File: src/rtl/calc_ctrl.sv
// Calculator operation sequencer: conditions switches/keys, walks A -> B -> op entry, starts the ALU and holds result/error.
// Key events arrive 2 + DEB_CYCLES + 1 cycles after a raw press; no backpressure, enters outside entry states are dropped.
module calc_ctrl #(
    parameter int DEB_CYCLES = 50000,
    parameter int TO_CYCLES  = 255
) (
    input  logic       clk_ctrl,
    input  logic       rst_n,
    input  logic [3:0] sw_n,
    input  logic [1:0] key_n,
    input  logic       alu_done,
    input  logic [7:0] alu_result,
    input  logic       alu_err,
    output logic [3:0] operand_a,
    output logic [3:0] operand_b,
    output logic [1:0] alu_op,
    output logic       alu_start,
    output logic [7:0] disp,
    output logic       err,
    output logic [2:0] state_led
);

    localparam int DW = $clog2(DEB_CYCLES + 1);
    localparam int TW = $clog2(TO_CYCLES + 1);
    localparam logic [DW-1:0] DEB_LAST = DW'(DEB_CYCLES - 1);
    localparam logic [TW-1:0] TO_LAST  = TW'(TO_CYCLES - 1);

    typedef enum logic [2:0] {
        S_A    = 3'd0,
        S_B    = 3'd1,
        S_OP   = 3'd2,
        S_EXEC = 3'd3,
        S_WAIT = 3'd4,
        S_SHOW = 3'd5,
        S_ERR  = 3'd6
    } state_t;

    state_t        state_q;
    state_t        state_d;
    logic [3:0]    sw_meta;
    logic [3:0]    sw_sync;
    logic [1:0]    key_meta;
    logic [1:0]    key_sync;
    logic [1:0]    key_acc;
    logic [1:0]    key_ev;
    logic [3:0]    sw_val;
    logic [7:0]    result_q;
    logic [TW-1:0] to_cnt;
    logic          enter_ev;
    logic          clear_ev;

    always_ff @(posedge clk_ctrl or negedge rst_n) begin
        if (!rst_n) begin
            sw_meta  <= 4'hF;
            sw_sync  <= 4'hF;
            key_meta <= 2'b11;
            key_sync <= 2'b11;
        end else begin
            sw_meta  <= sw_n;
            sw_sync  <= sw_meta;
            key_meta <= key_n;
            key_sync <= key_meta;
        end
    end

    assign sw_val = ~sw_sync;

    // Accepted level only moves after DEB_CYCLES consecutive cycles of disagreement.
    for (genvar k = 0; k < 2; k++) begin : g_deb
        logic [DW-1:0] deb_cnt;

        always_ff @(posedge clk_ctrl or negedge rst_n) begin
            if (!rst_n) begin
                deb_cnt    <= '0;
                key_acc[k] <= 1'b1;
                key_ev[k]  <= 1'b0;
            end else begin
                key_ev[k] <= 1'b0;
                if (key_sync[k] != key_acc[k]) begin
                    if (deb_cnt == DEB_LAST) begin
                        deb_cnt    <= '0;
                        key_acc[k] <= key_sync[k];
                        key_ev[k]  <= ~key_sync[k];
                    end else begin
                        deb_cnt <= deb_cnt + 1'b1;
                    end
                end else begin
                    deb_cnt <= '0;
                end
            end
        end
    end

    assign enter_ev = key_ev[0];
    assign clear_ev = key_ev[1];

    always_ff @(posedge clk_ctrl or negedge rst_n) begin
        if (!rst_n) begin
            state_q <= S_A;
        end else begin
            state_q <= state_d;
        end
    end

    always_comb begin
        state_d = state_q;
        case (state_q)
            S_A:    if (enter_ev) state_d = S_B;
            S_B:    if (enter_ev) state_d = S_OP;
            S_OP:   if (enter_ev) state_d = S_EXEC;
            S_EXEC: state_d = S_WAIT;
            S_WAIT: begin
                if (alu_done) begin
                    state_d = alu_err ? S_ERR : S_SHOW;
                end else if (to_cnt == TO_LAST) begin
                    state_d = S_ERR;
                end
            end
            S_SHOW: if (enter_ev) state_d = S_A;
            S_ERR:  if (enter_ev) state_d = S_A;
            default: state_d = S_A;
        endcase
        // Clear outranks any simultaneous enter.
        if (clear_ev) begin
            state_d = S_A;
        end
    end

    always_ff @(posedge clk_ctrl or negedge rst_n) begin
        if (!rst_n) begin
            operand_a <= '0;
            operand_b <= '0;
            alu_op    <= '0;
            result_q  <= '0;
            to_cnt    <= '0;
        end else if (clear_ev) begin
            operand_a <= '0;
            operand_b <= '0;
            alu_op    <= '0;
            result_q  <= '0;
            to_cnt    <= '0;
        end else begin
            case (state_q)
                S_A:    if (enter_ev) operand_a <= sw_val;
                S_B:    if (enter_ev) operand_b <= sw_val;
                S_OP:   if (enter_ev) alu_op <= sw_val[1:0];
                S_EXEC: to_cnt <= '0;
                S_WAIT: begin
                    to_cnt <= to_cnt + 1'b1;
                    if (alu_done && !alu_err) begin
                        result_q <= alu_result;
                    end
                end
                default: ;
            endcase
        end
    end

    always_comb begin
        disp = 8'h00;
        case (state_q)
            S_A, S_B: disp = {4'h0, sw_val};
            S_OP:     disp = {6'h0, sw_val[1:0]};
            S_SHOW:   disp = result_q;
            S_ERR:    disp = 8'hEE;
            default:  disp = 8'h00;
        endcase
    end

    assign alu_start = (state_q == S_EXEC);
    assign err       = (state_q == S_ERR);
    assign state_led = state_q;

endmodule

File: config.mk
export PLATFORM = ihp-sg13g2
export DESIGN_NAME = calc_ctrl
export DESIGN_NICKNAME = d
export VERILOG_FILES = /design/src/rtl/calc_ctrl.sv
export SDC_FILE = /design/constraint.sdc
export NUM_CORES = 1
export LEC_CHECK = 0
export CAP_MARGIN = 10
export CORE_ASPECT_RATIO = 1.5
export CORE_MARGIN = 20
export CORE_UTILIZATION = 45
export CTS_BUF_LIST = sg13g2_buf_8 sg13g2_buf_16
export CTS_CLUSTER_DIAMETER = 150
export CTS_CLUSTER_SIZE = 4
export DETAILED_ROUTE_END_ITERATION = 8
export DONT_BUFFER_PORTS = 1
export PLACE_DENSITY = 0.59
export SLEW_MARGIN = 20
export SYNTH_ARGS = -nofsm -noshare
export SYNTH_HDL_FRONTEND = slang
export SYNTH_SLANG_ARGS = --single-unit
export TNS_END_PERCENT = 10
File: constraint.sdc
create_clock -name clk_ctrl -period 1.5 [get_ports clk_ctrl]
set_clock_uncertainty 0.05 [all_clocks]
set_input_delay 0.15 -clock clk_ctrl [delete_from_list [all_inputs] [get_ports clk_ctrl]]
set_output_delay 0.15 -clock clk_ctrl [all_outputs]
set_load 0.03 [all_outputs]
* Word-level counts from Yosys, hierarchy flattened
Cells that the tools add are included.
W data, S select, Z words.
** Word-level totals
- Bits of input ports :: 18
- RAM bits :: 0
- Flip-flop bits (word level) :: 77
- Memories :: 0
- Bits in latches :: 0
- Logic and storage cells :: 88
- Output and inout bits :: 23
- Bits in read-only memories :: 0
** Operators by class
- Shift-type cells :: 0
- Equal/unequal tests :: 16
- Bitwise operators :: 3
- $lt $le $gt $ge :: 0
- Divide/modulo/power cells :: 0
- Add/subtract/negate cells :: 3
- Reductions and logical operators :: 19
- Multiplexer cells :: 31
- Multiply operators :: 0
** Operators with widths (count)
- $mux W16 :: 4
- $add A16 B1 Y16 const B :: 2
- $eq A16 B16 Y1 const B :: 2
- $mux W8 :: 4
- $pmux W8 S4 :: 1
- $mux W3 :: 7
- $mux W4 :: 5
- $pmux W3 S6 :: 1
- $pmux W8 S2 :: 1
- $reduce_and A2 Y1 :: 6
- $reduce_bool A2 Y1 :: 6
- $eq A3 B3 Y1 const B :: 3
- $ne A3 B3 Y1 const B :: 3
- $add A8 B1 Y8 const B :: 1
- $eq A8 B8 Y1 const B :: 1
- $mux W2 :: 4
- $eq A3 B2 Y1 const B :: 2
- $reduce_and A5 Y1 :: 1
- $mux W1 :: 4
- $ne A4 B4 Y1 const B :: 1
- $not A4 Y4 :: 1
- $reduce_or A2 Y1 :: 2
- $eq A3 B1 Y1 const B :: 1
- $logic_not A3 Y1 :: 1
- 6 further kinds :: 8

* Logic depth before layout (Yosys ltp)
- Word-level depth :: 5
- Mapped depth :: 6
- Gate-level depth less buffers :: 4

* Worst setup path after synthesis
No wires, ideal clock.
- Path type :: register -> output
- From :: register state_q[2] (netlist: state_led[2])
- To :: output disp[5]
- Data arrival time :: 1016 ps
- Slack :: 284 ps
- Cell stages (with the launch flop) :: 5
- Path buffers :: 3
- Cells stage by stage :: dfrbpq_1 -> buf_1 -> buf_1 -> buf_1 -> nor2b_1
** Between the ends
- Cells in the longest elaborated chain, start to end :: 3
- Elaborated cells on any way between the ends :: 7
- Classes of those cells :: eq/ne (4); mux (1); reduce/logical (2)
** Ends and longest elaborated chain
- from (decl) :: RTL line 38 : state_t state_q;
- from (signal assigned) :: RTL line 101 : state_q <= state_d;
- $eq A3 B1 Y1 or $logic_not A3 Y1 (tied branches) :: RTL line 161 : case (state_q)
- $reduce_or A2 Y1 :: RTL line 161
- $pmux W8 S4 (*) :: RTL line 161
- to (decl) :: RTL line 18 : output logic [7:0] disp,
Mark *: on every way between the ends. The rest lies on a longest branch, timed or not.

* Final worst setup path
- From :: register state_q[2] (netlist: state_led[2])
- To :: output disp[6]
The elaborated chain is that of the path after synthesis.

==> results.yml <==
status:
  outcome: "finished, violations left"
  violations: "max-fanout violations"
synth:
  synth_area_leaders: "dfrbpq_1 (57%), xnor2_1 (4.8%), mux2_1 (4.6%)"
  avgSynthCellArea_um2: 18.15
  yosysWarnings: 1
  yosysUniqueCellTypes: 29
  yosysSeqAreaShare_pct: 56.79
  synth_nets: 384
  synth-seq-cells: 77
  synthCells: 366
  netlist_area_um2: 6643
  synth.top_cell.area_share_pct: 56.79
  synth_top_area_cell: "dfrbpq_1"
setup_path:
  crit_chain: "buf_1, buf_2, buf_2, nor2b_1"
  ff2ff_path_depth: 5
  critPathKind: "flop to output port"
  rrSetupSlack_ns: 0.27
  cp-startpoint: "state_led[2]"
  required_ns: 1.30
  r2r_end: "state_led[0]"
  arrival_ns: 1.22
  r2r-start: "state_led[0]"
  worstPathMaxFanout: 8
  worstSetupEndpointType: "output port"
  path_depth: 4
  critPathCapture: "disp[6]"
  path_buf_inv: 3
  slowest_delay_ns: 0.30
  worstSetupStartpointType: "flop"
  worst_path_max_delay_cell: "nor2b_1"
  crit_top_cell: "buf_2"
  critPathTopFamily: "buffers and inverters"
floorplan:
  tap_cells: 0
  coreArea_um2: 14200
  core.rowCount: 38
  die_y_um: 188.8
  start_util_pct: 46.77
  ioPinCount: 41
  die_w_um: 139.2
  die-area_um2: 26280
clocking:
  insertion_delay_ns: 0.29
  htreeDepth: 4
  cts.sinks: 77
  cts_buffers: 17
  cts_buffer_depth: 2
  clk_pin_slew_ns: 0.03
  cts_tree: "built"
  root_buffer: "buf_8"
detailed_routing:
  vias_per_cell: 6.285
  wire_per_inst_um: 24.61
  dr_wl_metal3_um: 4163
  antenna_left: 0
  drtIter0Drc: 137
  wl_metal4_um: 80
  wirelength_metal2_um: 5943
  wirelength_um: 10190
  drcViolationCount: 0
  via_count: 2602
  firstDrtPassIters: 5
finish:
  drive_above_1_share_pct: 6.763
  diodes: 0
  syn_to_final_growth_pct: 18.16
  nets: 431
  final_cell_area_um2: 7849
placed_design:
  dpl_cell_area_um2: 6681
  place.gp.congestion: 0.4936
  dp_hpwl_um: 7074
  io_buffers: 0
hold_path:
  hold_class: "input pin to asynchronous set/reset pin"
power:
  power_density_nw_per_um2: 809.8
  leakagePower_nw: 449.4
  worst_ir_drop_vdd_v: 0.004686
grt:
  grt_util_all_layers_pct: 5.541
  grt_max_degree: 78
  grt_antenna_before_repair: 0
  grt_pass1_wl_um: 16210
  grt_pass1_vias: 2585
  overflow: 0
timing:
  fin_setup_tns_ns: 0
  tightestPinTransition_ns: 0.3479
  period_needed_ns: 1.423
  drv_fanout: 3
  period_share_pct: 94.89
  max_slew_margin_pct: 86.13
  setup_violations: 0
  finalMaxSlewViolations: 0
  rsz0062_at_grt: "true"
  max_freq_mhz: 702.6
  finalHoldViolCount: 0
flow_run:
  maxCapViolations: 0
what timing repair did:
item | CTS | global route
endpoints found under the hold margin | 92 | 44
gates resized for setup | 1 | 4
endpoints found under the setup margin | 3 | 7
hold buffers | 15 | 4
setup buffers | 0 | 3
pin swaps | 0 | 1
logic make-up (layout without fill, tap and decap cells):
kind of cell	after synthesis	in the layout	synth area share, %
simple gates	163	163	22.43
buf+inv	39	87	3.688
flops	77	77	56.79
compound gates	37	37	5.243
mux	17	17	4.644
xor+xnor	33	33	7.211
cell usage in the layout, fill, tap and decap left out, types with 4 or more instances in the layout:
cell type,netlist,layout
nor2b_1,6,4
mux2_1,17,17
nand2b_1,9,9
nor4_1,10,10
nand2_1,21,21
xnor2_1,22,22
buf_2,0,4
o21ai_1,10,10
inv_1,25,28
xor2_1,11,11
nand3_1,11,11
or2_1,8,8
dlygate4sd3_1,0,17
a21oi_1,22,22
or3_1,5,5
nand4_1,13,13
buf_1,13,19
nor2_1,42,42
and2_1,18,18
nor3_1,7,7
dfrbpq_1,77,77
buf_16,0,18
per-layer routing:
layer | track usage, % | part of all wire [%] | vias to the layer above
Metal1 | - | - | 1389
Metal2 | 15.49 | 58 | 1186
Metal3 | 7.613 | 41 | 27
Metal4 | 0.03512 | 0.79 | 0
Metal5 | 0 | 0 | -
Yosys cell counts:
master and count:
nand2b_1 9, nor4_1 10, xor2_1 11, nand4_1 13
nand3b_1 3, nand3_1 11, xnor2_1 22, a22oi_1 3
or4_1 3, and4_1 1, mux2_1 17, or3_1 5
o21ai_1 10, and3_1 3, and2_1 18, a21oi_1 22
inv_1 25, nor4_2 1, nand2_1 21, and4_2 1
buf_1 13, or2_1 8, buf_4 1, dfrbpq_1 77
a21o_1 2, nor3_1 7, nor2b_1 6, nor2_1 42
nor2_2 1
report_power, final:
group / switching, mW / internal, mW
combinational: 0.533 / 0.390
clock: 0.650 / 1.60
sequential: 0.116 / 3.07
total: 1.30 / 5.06
sequential cells by signal (all words and copies together) (netlist names), 2 cells and up:
register       count
alu_op             2
g_deb.deb_cnt     32
key_acc            2
key_meta           2
key_sync           2
operand_a          4
operand_b          4
result_q           8
state_led          3
sw_meta            4
sw_sync            4
to_cnt             8
how the worst min path moves through the flow:
stage	endpoint	depth (start not counted)	slack (ns)	startpoint
2_1_floorplan	key_sync[0]	0	0.13	key_meta[0]
3_3_place_gp	sw_sync[3]	0	0.14	sw_meta[3]
3_5_place_dp	key_sync[0]	0	0.14	key_meta[0]
4_1_cts	g_deb[1].deb_cnt[5]	0	-0.07	rst_n
5_1_grt	g_deb[1].deb_cnt[0]	1	0.01	rst_n
6_report	g_deb[1].deb_cnt[0]	1	0.01	rst_n
cell type report:
| cell class | instances | area [um^2] |
|---|---|---|
| clock buffer | 17 | 749.3 |
| clock inverter | 3 | 16.33 |
| fill | 753 | 6354 |
| inverter | 25 | 136.1 |
| multi-input combinational | 250 | 2633 |
| sequential | 77 | 3772 |
| timing repair buffer | 42 | 542.5 |
metrics by stage:
step | worst slack (ns) | hold slack [ns] | util, % | power, mW | cells
6_report | 0.07662 | 0.01064 | 55.26 | 6.356 | 414
5_1_grt | -0.004075 | 0.01361 | 55.26 | 6.569 | 414
4_1_cts | 0.01464 | -0.07305 | 54.16 | 6.336 | 407
3_5_place_dp | 0.2804 | 0.1353 | 47.04 | 4.037 | 372
3_3_place_gp | 0.2797 | 0.1352 | 47.04 | 4.026 | 372
2_1_floorplan | 0.2839 | 0.1336 | - | 3.845 | 366
(Power assumes the default switching activity.)
